`src/rtl/mem_arbiter_if.sv`:
```
// Bus bundle for mem_arbiter: two requester ports (p, d), the memory drive and busy.
// master = requesters plus memory model side, slave = the arbiter.
interface mem_arbiter_if;
  logic        p_req;
  logic        p_we;
  logic [5:0]  p_addr;
  logic [15:0] p_wdata;
  logic        p_gnt;
  logic        p_ack;
  logic [15:0] p_rdata;

  logic        d_req;
  logic        d_we;
  logic [5:0]  d_addr;
  logic [15:0] d_wdata;
  logic        d_gnt;
  logic        d_ack;
  logic [15:0] d_rdata;

  logic [5:0]  mem_addr;
  logic [15:0] mem_wdata;
  logic        mem_write;
  logic        mem_read;
  logic [15:0] mem_rdata;

  logic        busy;

  modport master (
    output p_req, p_we, p_addr, p_wdata,
    input  p_gnt, p_ack, p_rdata,
    output d_req, d_we, d_addr, d_wdata,
    input  d_gnt, d_ack, d_rdata,
    input  mem_addr, mem_wdata, mem_write, mem_read,
    output mem_rdata,
    input  busy
  );

  modport slave (
    input  p_req, p_we, p_addr, p_wdata,
    output p_gnt, p_ack, p_rdata,
    input  d_req, d_we, d_addr, d_wdata,
    output d_gnt, d_ack, d_rdata,
    output mem_addr, mem_wdata, mem_write, mem_read,
    input  mem_rdata,
    output busy
  );
endinterface

```
`src/rtl/mem_arbiter.sv`:
```
// Two-port arbiter in front of a single-port synchronous-read memory; one access per 3 cycles.
// Optional `MEM_ARB_RR_EN selects round-robin arbitration; default is fixed priority to port p.
module mem_arbiter (
  input logic          clk,
  input logic          proc_rst,
  mem_arbiter_if.slave bus
);

  typedef enum logic [1:0] {
    StIdle   = 2'b00,
    StAccess = 2'b01,
    StResp   = 2'b10
  } state_e;

  state_e      state_q, state_d;
  logic        win_q, win_d;      // 0: p port, 1: d port
  logic        we_q, we_d;
  logic [5:0]  addr_q, addr_d;
  logic [15:0] wdata_q, wdata_d;
  logic        ack_q, ack_d;
  logic [15:0] p_rdata_q, p_rdata_d;
  logic [15:0] d_rdata_q, d_rdata_d;
  logic        any_req;
  logic        sel;

  assign any_req = bus.p_req | bus.d_req;

`ifdef MEM_ARB_RR_EN
  logic rr_q, rr_d;               // 1: d port favoured on contention

  always_comb begin
    sel = 1'b0;
    if (bus.p_req && bus.d_req) begin
      sel = rr_q;
    end else begin
      sel = bus.d_req;
    end
    rr_d = rr_q;
    if (state_q == StIdle && any_req) begin
      rr_d = ~sel;
    end
  end

  always_ff @(posedge clk or negedge proc_rst) begin
    if (!proc_rst) begin
      rr_q <= 1'b0;
    end else begin
      rr_q <= rr_d;
    end
  end
`else
  assign sel = ~bus.p_req;
`endif

  always_comb begin
    state_d   = state_q;
    win_d     = win_q;
    we_d      = we_q;
    addr_d    = addr_q;
    wdata_d   = wdata_q;
    ack_d     = 1'b0;
    p_rdata_d = p_rdata_q;
    d_rdata_d = d_rdata_q;
    case (state_q)
      StIdle: begin
        if (any_req) begin
          state_d = StAccess;
          win_d   = sel;
          we_d    = sel ? bus.d_we    : bus.p_we;
          addr_d  = sel ? bus.d_addr  : bus.p_addr;
          wdata_d = sel ? bus.d_wdata : bus.p_wdata;
        end
      end
      StAccess: state_d = StResp;
      StResp: begin
        state_d = StIdle;
        ack_d   = 1'b1;
        // Memory read data arrives during this cycle.
        if (!we_q) begin
          if (win_q) begin
            d_rdata_d = bus.mem_rdata;
          end else begin
            p_rdata_d = bus.mem_rdata;
          end
        end
      end
      default: state_d = StIdle;
    endcase
  end

  always_ff @(posedge clk or negedge proc_rst) begin
    if (!proc_rst) begin
      state_q   <= StIdle;
      win_q     <= 1'b0;
      we_q      <= 1'b0;
      addr_q    <= 6'h00;
      wdata_q   <= 16'h0000;
      ack_q     <= 1'b0;
      p_rdata_q <= 16'h0000;
      d_rdata_q <= 16'h0000;
    end else begin
      state_q   <= state_d;
      win_q     <= win_d;
      we_q      <= we_d;
      addr_q    <= addr_d;
      wdata_q   <= wdata_d;
      ack_q     <= ack_d;
      p_rdata_q <= p_rdata_d;
      d_rdata_q <= d_rdata_d;
    end
  end

  // Latched address/data double as the memory drive, so they hold outside ACCESS.
  assign bus.mem_addr  = addr_q;
  assign bus.mem_wdata = wdata_q;
  assign bus.mem_write = (state_q == StAccess) &  we_q;
  assign bus.mem_read  = (state_q == StAccess) & ~we_q;
  assign bus.p_gnt     = (state_q == StAccess) & ~win_q;
  assign bus.d_gnt     = (state_q == StAccess) &  win_q;
  assign bus.p_ack     = ack_q & ~win_q;
  assign bus.d_ack     = ack_q &  win_q;
  assign bus.p_rdata   = p_rdata_q;
  assign bus.d_rdata   = d_rdata_q;
  assign bus.busy      = (state_q != StIdle);

endmodule

```
`src/flat_wrapper.sv`:
```
// flat-port wrapper written by rule: the top's interface ports become plain ports
module mem_arbiter_flat 
  (clk, proc_rst, bus_p_req, bus_p_we, bus_p_addr, bus_p_wdata, bus_p_gnt, bus_p_ack, bus_p_rdata, bus_d_req, bus_d_we, bus_d_addr, bus_d_wdata, bus_d_gnt, bus_d_ack, bus_d_rdata, bus_mem_addr, bus_mem_wdata, bus_mem_write, bus_mem_read, bus_mem_rdata, bus_busy);
  mem_arbiter_if bus_i ();
  input logic clk;
  input logic proc_rst;
  input wire logic [$bits(bus_i.p_req)-1:0] bus_p_req;
  input wire logic [$bits(bus_i.p_we)-1:0] bus_p_we;
  input wire logic [$bits(bus_i.p_addr)-1:0] bus_p_addr;
  input wire logic [$bits(bus_i.p_wdata)-1:0] bus_p_wdata;
  output wire logic [$bits(bus_i.p_gnt)-1:0] bus_p_gnt;
  output wire logic [$bits(bus_i.p_ack)-1:0] bus_p_ack;
  output wire logic [$bits(bus_i.p_rdata)-1:0] bus_p_rdata;
  input wire logic [$bits(bus_i.d_req)-1:0] bus_d_req;
  input wire logic [$bits(bus_i.d_we)-1:0] bus_d_we;
  input wire logic [$bits(bus_i.d_addr)-1:0] bus_d_addr;
  input wire logic [$bits(bus_i.d_wdata)-1:0] bus_d_wdata;
  output wire logic [$bits(bus_i.d_gnt)-1:0] bus_d_gnt;
  output wire logic [$bits(bus_i.d_ack)-1:0] bus_d_ack;
  output wire logic [$bits(bus_i.d_rdata)-1:0] bus_d_rdata;
  output wire logic [$bits(bus_i.mem_addr)-1:0] bus_mem_addr;
  output wire logic [$bits(bus_i.mem_wdata)-1:0] bus_mem_wdata;
  output wire logic [$bits(bus_i.mem_write)-1:0] bus_mem_write;
  output wire logic [$bits(bus_i.mem_read)-1:0] bus_mem_read;
  input wire logic [$bits(bus_i.mem_rdata)-1:0] bus_mem_rdata;
  output wire logic [$bits(bus_i.busy)-1:0] bus_busy;
  assign bus_i.p_req = bus_p_req;
  assign bus_i.p_we = bus_p_we;
  assign bus_i.p_addr = bus_p_addr;
  assign bus_i.p_wdata = bus_p_wdata;
  assign bus_p_gnt = bus_i.p_gnt;
  assign bus_p_ack = bus_i.p_ack;
  assign bus_p_rdata = bus_i.p_rdata;
  assign bus_i.d_req = bus_d_req;
  assign bus_i.d_we = bus_d_we;
  assign bus_i.d_addr = bus_d_addr;
  assign bus_i.d_wdata = bus_d_wdata;
  assign bus_d_gnt = bus_i.d_gnt;
  assign bus_d_ack = bus_i.d_ack;
  assign bus_d_rdata = bus_i.d_rdata;
  assign bus_mem_addr = bus_i.mem_addr;
  assign bus_mem_wdata = bus_i.mem_wdata;
  assign bus_mem_write = bus_i.mem_write;
  assign bus_mem_read = bus_i.mem_read;
  assign bus_i.mem_rdata = bus_mem_rdata;
  assign bus_busy = bus_i.busy;
  mem_arbiter u_core (.clk(clk), .proc_rst(proc_rst), .bus(bus_i));
endmodule
```
`config.mk`:
```
export PLATFORM = ihp-sg13g2
export DESIGN_NAME = mem_arbiter_flat
export DESIGN_NICKNAME = d
export VERILOG_FILES = /design/src/rtl/mem_arbiter_if.sv /design/src/rtl/mem_arbiter.sv /design/src/flat_wrapper.sv
export SDC_FILE = /design/constraint.sdc
export NUM_CORES = 1
export LEC_CHECK = 0
export BUFFER_PORTS_ARGS = -buffer_cell sg13g2_buf_1
export CORE_MARGIN = 25
export CORE_UTILIZATION = 30
export CTS_BUF_LIST = sg13g2_buf_4 sg13g2_buf_8
export DETAILED_ROUTE_END_ITERATION = 16
export PLACE_DENSITY = 0.55
export RECOVER_POWER = 100
export SKIP_LAST_GASP = 1
export SLEW_MARGIN = 40
export SYNTH_ARGS = -nofsm -noshare
export SYNTH_HDL_FRONTEND = slang
export SYNTH_SLANG_ARGS = --single-unit
export TNS_END_PERCENT = 30
```
`constraint.sdc`:
```
create_clock -name clk -period 1.5 [get_ports clk]
set_input_delay 0.3 -clock clk [delete_from_list [all_inputs] [get_ports clk]]
set_output_delay 0.3 -clock clk [all_outputs]
set_load 0.05 [all_outputs]
```
Yosys cells after proc, flatten, opt, wreduce, memory -nomap -nowiden
Index checks and enable logic that the tools add are counted. Widths: inputs -> output; s select.

Bits in registers: 59. Input port bits: 66. Word-level logic and storage cells: 32.

Equal/unequal tests: 3. Mux-type cells: 6. Bitwise operators: 10. Reductions and logical operators: 5.

Operators by type and width (number): $mux 16 (1); $and 1x1->1 (6); $mux 6 (1); $reduce_and 3->1 (2); $pmux 2 s2 (1); $not 1->1 (3); $eq 2x1->1 const B (1); $eq 2x2->1 const B (1); $logic_not 2->1 (1); $mux 1 (2); $mux 2 (1); $ne 2x1->1 const B (1); $reduce_and 2->1 (1); $reduce_bool 2->1 (1); $or 1x1->1 (1).

Logic depth before layout (Yosys ltp)
Gate-level depths: netlist of the first run.

Depth in word-level cells: 3. Mapped depth: 5. Depth with buffers taken out: 4.

Least setup slack after synthesis of the first run
No wires, ideal clock.

Kind: register to register. Start: register u_core.state_q[0]. End: register u_core.addr_q[1] (netlist: u_core.bus.mem_addr[1]). Library setup time: 123 ps. Arrival: 973 ps. Required time: 1377 ps. Slack: 403 ps. Stages on the path, launching flop included: 6. Clock period less this slack: 1097 ps. Cells stage by stage: dfrbpq_1 -> nor2_1 -> inv_1 -> nor2_2 -> buf_8 -> mux2_1.

Cells in the longest elaborated chain, start to end: 2.

RTL lines: start: declaration (line mem_arbiter.sv:15) `state_e state_q, state_d;`; start signal: assignment (line mem_arbiter.sv:93) `state_q <= StIdle;`; start signal: assignment (line mem_arbiter.sv:102) `state_q <= state_d;`; $logic_not 2->1 (line mem_arbiter.sv:64) `case (state_q)`; $reduce_and 2->1 (no source line); end signal: assignment (line mem_arbiter.sv:105) `addr_q <= addr_d;`; end: declaration (line mem_arbiter.sv:18) `logic [5:0] addr_q, addr_d;`.

Every way passes these cells. A chain may end at the register's enable or synchronous reset.

Final worst setup path of the first run
Start: register u_core.state_q[1]. End: output port bus_mem_write.

Cells in the longest elaborated chain, start to end: 2.

RTL lines: $eq 2x1->1 (line mem_arbiter.sv:116) `assign bus.mem_write = (state_q == StAccess) & we_q;`; $and 1x1->1 (line mem_arbiter.sv:116); end: declaration (line flat_wrapper.sv:23) `output wire logic [$bits(bus_i.mem_write)-1:0] bus_mem_write;`.

Every way passes these cells.

==> results of run 1 <==
per-layer routing:
layer	GRT usage (%)	up-vias	share of wire, %
Metal5	0	-	0
Metal4	0	0	0
Metal3	8.80	0	50
Metal2	10.9	782	50
Metal1	-	954	-
worst max-delay path, cell delays in order, from the launching register on:
cell and delay [ns]:
dfrbpq_1 0.20, inv_4 0.03, nand2_1 0.09, inv_1 0.06, and2_1 0.09, buf_1 0.22
placed cells by master, fill, tap and decap left out:
cell and instances:
nand2_1 2, nor2_1 6, inv_4 1, buf_4 1
nand3b_1 1, nor2b_1 2, inv_1 8, buf_8 16
mux2_1 72, a22oi_1 1, dfrbpq_1 59, mux2_2 6
buf_1 151, nor4_1 1, and2_1 2
area by class of cell:
class	instances	area share [%]
flip-flops and latches	59	48.3
multi-input cells	93	26.0
repair buffers	151	18.3
clock buffers	17	6.55
clock inverters	5	0.455
inverters	4	0.455
kinds of logic after synthesis:
group,after synthesis,synth area share (%)
buffers and inverters,12,3.19
DFF,59,62.7
AOI/OAI and AO/OA,1,0.235
muxes,78,31.0
and+or+nand+nor,14,2.88
metrics by stage:
step / hold slack [ns] / worst slack, ns
finish: 0.173 / 0.172
detailed placement: 0.299 / 0.238
CTS: 0.158 / 0.123
global route: 0.140 / 0.0365
floorplan: 0.274 / 0.403
global placement: 0.290 / 0.273
synth_stat cells, drive strengths merged:
master,count
mux2,78
nand2,2
nor2,6
nand3b,1
inv,4
nor4,1
a22oi,1
nor2b,2
dfrbpq,59
buf,8
and2,2
sequential cells by signal (all words and copies together), names as in the netlist:
signal                cells
u_core.ack_q              1
u_core.bus.d_rdata       16
u_core.bus.mem_addr       6
u_core.bus.mem_wdata     16
u_core.bus.p_rdata       16
u_core.state_q            2
u_core.we_q               1
u_core.win_q              1
worst min-delay path by stage:
stage | startpoint | endpoint | slack (ns) | cells past startpoint
finish | bus_mem_rdata[6] | u_core.bus.p_rdata[6]$_DFFE_PN0P_ | 0.17 | 2
floorplan | u_core.state_q[0]$_DFFE_PN0P_ | u_core.ack_q$_DFF_PN0_ | 0.27 | 1
global placement | u_core.state_q[0]$_DFFE_PN0P_ | u_core.ack_q$_DFF_PN0_ | 0.29 | 1
detailed placement | u_core.state_q[0]$_DFFE_PN0P_ | u_core.ack_q$_DFF_PN0_ | 0.30 | 1
global route | bus_mem_rdata[3] | u_core.bus.p_rdata[3]$_DFFE_PN0P_ | 0.14 | 2
CTS | bus_mem_rdata[6] | u_core.bus.p_rdata[6]$_DFFE_PN0P_ | 0.16 | 2
report_power, final:
group,switching (mW),internal (mW)
combinational,1.84,0.865
sequential,0.247,3.20
clock,0.451,0.811
==> summary.log, run 1 <==
[run_status] status finished, violations left
[run_status] failing checks max-fanout violations
[route] wl on Metal2 5.39 mm
[clock_network] clock sinks 59
[yosys] number of standard cells after synthesis 164
[route] Final Routed Wirelength 10.7 mm
[yosys] Seq/Total Area, Yosys 62.7%
[final_layout] final design instance area without fill 5990 um^2
[timing] Pins Over Slew Limit 0
[timing] Setup-failing EPs final 0
[clock_network] CTS tree built
[clock_network] count of hold buffers inserted by post-cts repair 0
[final_layout] antenna diode instance count 0
[route] total DRC errors in the routed layout 0
[placement] gpl congestion 0.544
[setup_path] critical setup path kind flip-flop to primary output
[final_layout] area of combinational cells with multiple inputs 1550 um^2
[route] Metal4 routed wirelength 0 um
[floorplanning] Starting Density 30.9%
[yosys] most area-hungry cell type in the Yosys netlist dfrbpq_1
[global_route] initial antenna violation count 0
[final_layout] final standard cell utilization of the core 40.1%
[timing] Hold Fails Final Rpt 0
[placement] half-perimeter wire length after detailed placement 8.96 mm
[clock_network] cell chosen for the clock root buf_4
[power] total power 7.41 mW
[timing] Max Freq 753 MHz
[timing] crit share post-route 88.5%
[final_layout] number of standard cells in the layout, taps in and fillers out 329
[power] power per cell area 1240 nW/um^2
[global_route] maximum number of pins on one net before global-route repair 17
[clock_network] number of H-tree levels 4
[clock_network] post-CTS setup buffers 0
[floorplanning] TAP cells 0
[yosys] unique cell type count in the Yosys netlist 18
[floorplanning] die extent in x 174 um
[global_route] Overflow after GRT 0
[power] leakage dissipation 593 nW
[floorplanning] # IOs 127
[setup_path] launch instance of the worst register-to-register path u_core.win_q$_DFFE_PN0P_
[yosys] post-synthesis instance area 4610 um^2
[setup_path] flop2flop setup slack 0.27 ns
[yosys] total nets after synthesis 230
[floorplanning] Placeable Area 14900 um^2
[final_layout] fraction of final layout cells sized beyond drive strength 1 7.29%
[timing] setup repair after global routing missed its margin false
[timing] Post-Route Skew 0.00755 ns
[yosys] biggest area contributors in the synthesized netlist dfrbpq_1 63%, mux2_1 28%, mux2_2 2.6%
[placement] total placed cells including tap cells 307
[run] max-cap viol count 0
[setup_path] Reg2Reg Depth 4
[clock_network] maximum buffer depth of the clock tree 2
[clock_network] TritonCTS buffer count 17
[route] first-pass detailed-route iteration total 4
[yosys] synthesized flop and latch total 59
[worst_hold_path] class of the worst hold path input port to flip-flop
[final_layout] Net count, final 392
[floorplanning] die height 174 um
[yosys] total number of yosys warnings 1
[global_route] Overall Global Routing Usage 4.87%
[route] wire per inst 32.6 um
[global_route] first-pass GRT wire length 15.6 mm
[timing] final setup TNS 0 ns
[route] initial drt markers 61
[setup_path] nature of the critical path startpoint flip-flop
[setup_path] Critical Path RT 1.20 ns
[yosys] mean post-synth cell area 28.1 um^2
[setup_path] arrival time worst endpoint 1.03 ns
[final_layout] area delta synth->final 30.0%
[timing] max-fanout violation count 1
[clock_network] number of gates resized after CTS 0
[timing] post-layout minimum cycle time 1.33 ns
[placement] count of port buffers added during placement 126
[floorplanning] num rows 32
[global_route] vias in the first global route 2045
[timing] Max-slew headroom 86.4%
[clock_network] clock latency at the later pin of the worst-skew pair 0.33 ns
[placement] post-placement cell area 5620 um^2
[route] Metal3 Routed Length 5.33 mm
[timing] slew of the pin with the lowest slew margin 0.342 ns
[setup_path] critical path endpoint category primary output
[clock_network] Clock Pin Slew Worst Setup and Hold Paths 0.03 ns
[final_layout] Reg area 2890 um^2
[route] vias after detailed routing 1736
[setup_path] launching element of the worst setup path u_core.state_q[1]$_DFFE_PN0P_
[final_layout] filler cell count 923
[route] average via count per standard cell 5.28
[setup_path] Worst setup endpoint bus_mem_write
[power] Peak supply drop 11.5 mV
[route] Detail Route Antenna Nets 0
[floorplanning] overall die area 30200 um^2
[setup_path] worst r2r dst u_core.bus.d_rdata[6]$_DFFE_PN0P_
[yosys] share of Yosys cell area claimed by the top area cell type 62.7%
[setup_path] Critical Path Fanout Max 4
(Power assumes the default switching activity.)
==> inputs of run 2 (changes only) <==
--- a/config.mk
+++ b/config.mk
@@ -7,10 +7,10 @@
 export LEC_CHECK = 0
 export BUFFER_PORTS_ARGS = -buffer_cell sg13g2_buf_1
 export CORE_MARGIN = 25
-export CORE_UTILIZATION = 30
+export CORE_UTILIZATION = 28
 export CTS_BUF_LIST = sg13g2_buf_4 sg13g2_buf_8
 export DETAILED_ROUTE_END_ITERATION = 16
-export PLACE_DENSITY = 0.55
+export PLACE_DENSITY = 0.52
 export RECOVER_POWER = 100
 export SKIP_LAST_GASP = 1
 export SLEW_MARGIN = 40
==> run 2 against run 1 <==
Against the previous run: sequential share of layout area fell by 0.19 points; flip-flop and latch count unchanged; largest cell class unchanged; fmax decreased by 0.50%; setup slack got worse by 0.0066 ns; the flow still finishes with violations (max-fanout violations); critical path depth unchanged.
==> summary.log, run 2 (synthesized netlist as in run 1, its figures left out) <==
[clock_network] cell chosen for the clock root buf_4
[floorplanning] num rows 33 [+3.1%]
[timing] setup repair after global routing missed its margin false
[worst_hold_path] class of the worst hold path input port to flip-flop
[route] Metal3 Routed Length 5.46 mm [+2.3%]
[clock_network] clock sinks 59 [unchanged]
[floorplanning] die extent in x 178 um [+2.5%]
[setup_path] critical path endpoint category primary output
[placement] gpl congestion 0.567 [+4.3%]
[route] wire per inst 32.7 um [+0.38%]
[route] average via count per standard cell 5.28 [+0.16%]
[timing] Post-Route Skew 0.00475 ns [-0.00281 ns]
[final_layout] antenna diode instance count 0 [unchanged]
[route] first-pass detailed-route iteration total 4 [unchanged]
[clock_network] CTS tree built
[setup_path] Critical Path RT 1.20 ns [about the same]
[run] max-cap viol count 0 [unchanged]
[setup_path] Reg2Reg Depth 5 [+1]
[global_route] maximum number of pins on one net before global-route repair 17 [unchanged]
[power] Int Power 4.89 mW [+0.17%]
[timing] final setup TNS 0 ns [unchanged]
[timing] Pins Over Slew Limit 0 [unchanged]
[final_layout] fraction of final layout cells sized beyond drive strength 1 8.18% [+0.89 points]
[final_layout] Net count, final 393 [+0.26%]
[route] Metal4 routed wirelength 76 um [+76 um]
[worst_hold_path] WHS Path Cells 2 [unchanged]
[setup_path] Critical Path Fanout Max 4 [unchanged]
[timing] Max-slew headroom 86.7% [+0.37 points]
[route] vias after detailed routing 1744 [+0.46%]
[final_layout] area delta synth->final 30.5%
[route] Final Routed Wirelength 10.8 mm [+0.68%]
[floorplanning] Starting Density 28.9% [-1.9 points]
[clock_network] number of H-tree levels 4 [unchanged]
[setup_path] critical setup path kind flip-flop to primary output
[global_route] Overall Global Routing Usage 4.72% [-0.15 points]
[clock_network] maximum buffer depth of the clock tree 2 [unchanged]
[final_layout] final standard cell utilization of the core 37.7% [-2.4 points]
[timing] slew of the pin with the lowest slew margin 0.333 ns [-0.00917 ns]
[power] leakage dissipation 651 nW [+9.7%]
[clock_network] post-CTS setup buffers 0 [unchanged]
[timing] max-fanout violation count 1 [unchanged]
[power] fraction of power spent switching nets 34.4% [+0.21 points]
[floorplanning] # IOs 127 [unchanged]
[clock_network] number of gates resized after CTS 0 [unchanged]
[setup_path] nature of the critical path startpoint flip-flop
[floorplanning] TAP cells 0 [unchanged]
[global_route] vias in the first global route 2034 [-0.54%]
[timing] Setup-failing EPs final 0 [unchanged]
[setup_path] arrival time worst endpoint 1.03 ns [about the same]
[global_route] Overflow after GRT 0 [unchanged]
[run_status] failing checks max-fanout violations
[route] total DRC errors in the routed layout 0 [unchanged]
[run_status] status finished, violations left
[power] Peak supply drop 5.34 mV [-54%]
[clock_network] count of hold buffers inserted by post-cts repair 0 [unchanged]
[floorplanning] Placeable Area 15900 um^2 [+6.7%]
[final_layout] commonest non-fill, non-tap cell in the layout buf_1
[floorplanning] overall die area 31800 um^2 [+5.1%]
[global_route] first-pass GRT wire length 15.5 mm [-0.92%]
[timing] post-layout minimum cycle time 1.33 ns [+0.00663 ns]
[placement] half-perimeter wire length after detailed placement 8.97 mm [+0.12%]
[placement] count of port buffers added during placement 126 [unchanged]
[route] Detail Route Antenna Nets 0 [unchanged]
[power] Flop pwr share 46.3% [-0.2 points]
[final_layout] most used cells in the layout excluding fill and tap cells 151 x buf_1, 72 x mux2_1, 59 x dfrbpq_1, 16 x buf_8, 8 x inv_1
[floorplanning] die height 178 um [+2.5%]
[power] switching power of the nets 2.56 mW [+1.1%]
[route] initial drt markers 49 [-20%]
[global_route] initial antenna violation count 0 [unchanged]
[clock_network] TritonCTS buffer count 17 [unchanged]
[timing] crit share post-route 89.0% [+0.44 points]
[power] power per cell area 1240 nW/um^2 [+0.10%]
[power] relative contribution of combinational cells to total power 36.5% [about the same]
[clock_network] clock latency at the later pin of the worst-skew pair 0.33 ns [about the same]
[route] wl on Metal2 5.26 mm [-2.4%]
[power] part of the total power dissipated in the clock network 17.2% [+0.2 points]
[timing] Max Freq 749 MHz [-0.50%]
[timing] Hold Fails Final Rpt 0 [unchanged]
[clock_network] Clock Pin Slew Worst Setup and Hold Paths 0.03 ns [about the same]
-- run 2: cell count changes in the layout (fill, tap and decap cells not counted), sizes merged --
| cell | previous run | this run |
|---|---|---|
| buf | 168 | 169 |
-- run 2: critical path, cell delays in order, from the launching register on --
cell and delay [ns]:
dfrbpq_1 0.20, inv_4 0.03, nand2_1 0.09, inv_1 0.06, and2_1 0.10, buf_1 0.21
-- run 2: final timing paths --
path,slack (ns),from,endpoint
setup / recovery,0.17,u_core.state_q[1]$_DFFE_PN0P_,bus_mem_write
hold / removal,0.17,bus_mem_rdata[9],u_core.bus.d_rdata[9]$_DFFE_PN0P_
setup reg to reg,0.28,u_core.state_q[0]$_DFFE_PN0P_,u_core.bus.mem_wdata[11]$_DFFE_PN0P_
hold reg to reg,0.31,u_core.state_q[0]$_DFFE_PN0P_,u_core.ack_q$_DFF_PN0_
max in group asynchronous,0.70,proc_rst,u_core.bus.mem_wdata[7]$_DFFE_PN0P_
min in group asynchronous,0.29,proc_rst,u_core.bus.p_rdata[3]$_DFFE_PN0P_
-- run 2: stage by stage --
stage	hold WS, ns	setup WS (ns)	instances	power [mW]	instance area, um^2
global placement	0.291	0.310	308	6.26	5610
finish	0.172	0.165	330	7.45	6010
CTS	0.157	0.129	330	7.57	6030
global route	0.139	0.0541	330	7.82	6010
floorplan	0.274	0.403	164	5.56	4610
detailed placement	0.296	0.304	308	6.27	5610
-- run 2: metal layers --
| layer | vias to the layer above | part of all wire (%) | global-route usage (%) |
|---|---|---|---|
| Metal3 | 6 | 51 | 8.36 |
| Metal5 | - | 0 | 0 |
| Metal4 | 0 | 0.70 | 0 |
| Metal1 | 960 | - | - |
| Metal2 | 778 | 49 | 10.8 |
-- run 2: power groups by stage --
stage	sequential [mW]	clock, mW	combinational [mW]
after floorplan	4.62	0	0.949
after global placement	3.47	0	2.79
after detailed placement	3.48	0	2.79
after CTS	3.47	1.32	2.79
after global routing	3.53	1.39	2.90
final	3.45	1.28	2.72
-- run 2: cell type report --
type	count	area, um^2
fill	1021	9920
clock buffer	17	392
clock inverter	5	27.2
sequential	59	2890
inverter	4	27.2
timing repair buffer	152	1100
multi-input combinational	93	1570
==> inputs of run 3 (changes only) <==
--- a/config.mk
+++ b/config.mk
@@ -12,6 +12,7 @@
 export DETAILED_ROUTE_END_ITERATION = 16
 export PLACE_DENSITY = 0.52
 export RECOVER_POWER = 100
+export SETUP_SLACK_MARGIN = 0.4
 export SKIP_LAST_GASP = 1
 export SLEW_MARGIN = 40
 export SYNTH_ARGS = -nofsm -noshare
==> run 3 against run 2 <==
Against the previous run: the run still ends with max-fanout violations unresolved; final cell count is 1.5% higher; largest cell class unchanged; via count grew 0.75%; fmax is 4.8% higher; first-iteration DRC count is 33% lower; core utilization up 0.74 points; sequential power hardly changed; clock skew hardly changed; count of clock-buffer cells in the layout stayed put; final area rose by 2.0%; clock power hardly changed; critical path type unchanged; critical path depth unchanged; critical endpoint is now bus_mem_read; sequential share of layout area decreased by 0.90 points.
==> summary.log, run 3 (synthesized netlist as in run 1, its figures left out) <==
[global_route] global routing usage on Metal3 8.36% [unchanged]
[timing] max-fanout violation count 1 [unchanged]
[final_layout] Net count, final 398 [+1.3%]
[timing] Pins Over Slew Limit 0 [unchanged]
[placement] gpl congestion 0.567 [unchanged]
[global_route] Metal2 GRT Util 10.8% [+0.029 points]
[setup_path] cells along the critical path inv_4 > nand2_2 > buf_4 > nor2_2 > buf_1
[timing] Max-slew headroom 90.2% [+3.5 points]
[power] relative contribution of combinational cells to total power 37.3% [+0.8 points]
[timing] setup repair after global routing missed its margin true
[setup_path] nature of the critical path startpoint flip-flop
[power] Flop pwr share 45.7% [-0.6 points]
[final_layout] commonest non-fill, non-tap cell in the layout buf_1
[clock_network] count of hold buffers inserted by post-cts repair 0 [unchanged]
[global_route] Metal4 GRT Util 0% [unchanged]
[setup_path] critical path endpoint category primary output
[global_route] first-pass GRT wire length 15.5 mm [+0.14%]
[route] first-pass detailed-route iteration total 4 [unchanged]
[floorplanning] Placeable Area 15900 um^2 [unchanged]
[route] average via count per standard cell 5.24 [-0.76%]
[power] part of the total power dissipated in the clock network 16.9% [-0.3 points]
[power] power per cell area 1230 nW/um^2 [-0.52%]
[global_route] vias in the first global route 2044 [+0.49%]
[final_layout] most used cells in the layout excluding fill and tap cells 150 x buf_1, 72 x mux2_1, 58 x dfrbpq_1, 20 x buf_8, 8 x inv_1
[setup_path] Critical Path Fanout Max 3 [-1]
[setup_path] Critical Path RT 1.20 ns [about the same]
[setup_path] Slowest Stage Delay on Critical Path 0.22 ns [about the same]
[final_layout] final standard cell utilization of the core 38.5% [+0.74 points]
[run_status] failing checks max-fanout violations
[final_layout] antenna diode instance count 0 [unchanged]
[global_route] maximum number of pins on one net before global-route repair 17 [unchanged]
[power] fraction of power spent switching nets 34.2% [-0.23 points]
[placement] count of port buffers added during placement 126 [unchanged]
[run] max-cap viol count 0 [unchanged]
[timing] post-layout minimum cycle time 1.27 ns [-0.0606 ns]
[clock_network] clock latency at the later pin of the worst-skew pair 0.33 ns [about the same]
[timing] Hold Fails Final Rpt 0 [unchanged]
[setup_path] cell family with most CP delay buffers and inverters
[clock_network] TritonCTS buffer count 17 [unchanged]
[clock_network] CTS tree built
[power] Peak supply drop 4.27 mV [-20%]
[final_layout] filler cell count 1016 [-0.49%]
[placement] half-perimeter wire length after detailed placement 8.97 mm [unchanged]
[route] total DRC errors in the routed layout 0 [unchanged]
[setup_path] critical setup path kind flip-flop to primary output
[final_layout] area of combinational cells with multiple inputs 1570 um^2 [unchanged]
[final_layout] number of standard cells in the layout, taps in and fillers out 335 [+1.5%]
[timing] final setup TNS 0 ns [unchanged]
[setup_path] worst-path cell with the longest stage delay buf_1
[floorplanning] # IOs 127 [unchanged]
[power] Int Power 4.97 mW [+1.8%]
[route] initial drt markers 33 [-33%]
[worst_hold_path] class of the worst hold path input port to flip-flop
[setup_path] Buffers & Inverters on Critical Path 3 [unchanged]
[clock_network] Clock Pin Slew Worst Setup and Hold Paths 0.03 ns [about the same]
[clock_network] cell chosen for the clock root buf_4
[timing] Max Freq 785 MHz [+4.8%]
[global_route] initial antenna violation count 0 [unchanged]
[power] switching power of the nets 2.58 mW [+0.76%]
[clock_network] maximum buffer depth of the clock tree 2 [unchanged]
[final_layout] fraction of final layout cells sized beyond drive strength 1 10.7% [+2.6 points]
[floorplanning] Starting Density 28.9% [unchanged]
[timing] slew of the pin with the lowest slew margin 0.246 ns [-0.0868 ns]
[global_route] Most Used Layer, Global Route Metal2
[floorplanning] num rows 33 [unchanged]
[route] Detail Route Antenna Nets 0 [unchanged]
[floorplanning] die height 178 um [unchanged]
[timing] Post-Route Skew 0.00434 ns [-0.000407 ns]
[final_layout] Reg area 2890 um^2 [about the same]
[timing] Setup-failing EPs final 0 [unchanged]
[route] vias after detailed routing 1757 [+0.75%]
[setup_path] arrival time worst endpoint 0.97 ns [-0.06 ns]
[clock_network] number of H-tree levels 4 [unchanged]
[global_route] Overall Global Routing Usage 4.73% [+0.0063 points]
[run_status] status finished, violations left
[power] leakage dissipation 647 nW [-0.68%]
[final_layout] area delta synth->final 33.0%
[clock_network] clock sinks 59 [unchanged]
[floorplanning] die extent in x 178 um [unchanged]
[timing] crit share post-route 85.0% [-4.0 points]
[floorplanning] overall die area 31800 um^2 [unchanged]
[placement] total placed cells including tap cells 308 [unchanged]
[global_route] Overflow after GRT 0 [unchanged]
[route] Final Routed Wirelength 10.8 mm [+0.35%]
[route] wire per inst 32.3 um [-1.1%]
[floorplanning] TAP cells 0 [unchanged]
[timing] worst hold margin 0.172 ns [+0.000173 ns]
## run 3: changes by cell type in the layout (fill, tap and decap cells not counted)
cell,change
dfrbpq_2,+1
dfrbpq_1,-1
buf_4,+2
nor2_1,-2
nor2_2,+2
buf_8,+4
nor4_1,+1
nand2_1,-1
nor4_2,-1
buf_1,-1
nand2_2,+1
## run 3: cell type report
| type | instances | area share [%] |
|---|---|---|
| clock buffers | 17 | 6.39 |
| clock inverters | 5 | 0.444 |
| inverters | 4 | 0.444 |
| multi-input cells | 93 | 25.6 |
| flip-flops and latches | 59 | 47.2 |
| repair buffers | 157 | 19.9 |
## run 3: what timing repair did
item                       4_1_cts  5_1_grt
pin swaps                        1        2
setup buffers                    1        4
setup endpoints to repair       27       37
resized for setup               29        3
## run 3: final timing paths
| kind | depth (start not counted) | startpoint | end | slack (ns) |
|---|---|---|---|---|
| setup / recovery | 5 | u_core.state_q[1]$_DFFE_PN0P_ | bus_mem_read | 0.23 |
| hold / removal | 2 | bus_mem_rdata[9] | u_core.bus.d_rdata[9]$_DFFE_PN0P_ | 0.17 |
| setup reg to reg | 5 | u_core.state_q[1]$_DFFE_PN0P_ | u_core.bus.mem_wdata[11]$_DFFE_PN0P_ | 0.32 |
| hold reg to reg | 1 | u_core.state_q[0]$_DFFE_PN0P_ | u_core.ack_q$_DFF_PN0_ | 0.28 |
| max in group asynchronous | 3 | proc_rst | u_core.bus.mem_wdata[7]$_DFFE_PN0P_ | 0.71 |
| min in group asynchronous | 1 | proc_rst | u_core.bus.p_rdata[3]$_DFFE_PN0P_ | 0.29 |
## run 3: stage by stage
stage,worst slack [ns],power (mW),cell area (um^2)
detailed placement,0.304,6.27,5610
finish,0.226,7.55,6130
floorplan,0.403,5.56,4610
CTS,0.305,7.72,6170
global route,0.152,7.93,6130
global placement,0.310,6.26,5610
## run 3: worst register-to-register path, stage delays in order, from the launching register on
cell and delay, ns:
dfrbpq_1 0.20, nor2_1 0.14, inv_1 0.09, nor2_2 0.16, buf_1 0.26, mux2_1 0.21
## run 3: routing by layer
layer	share of wire [%]	wire, um
Metal2	49	5360
Metal3	50	5460
Metal4	0.16	17
Metal5	0	0
## run 3: power by group through the flow
| stage | sequential (mW) | combinational, mW | clock, mW |
|---|---|---|---|
| final | 3.45 | 2.82 | 1.28 |
| after global routing | 3.54 | 3.00 | 1.39 |
| after CTS | 3.48 | 2.93 | 1.32 |
| after detailed placement | 3.48 | 2.79 | 0 |
| after global placement | 3.47 | 2.79 | 0 |
| after floorplan | 4.62 | 0.949 | 0 |
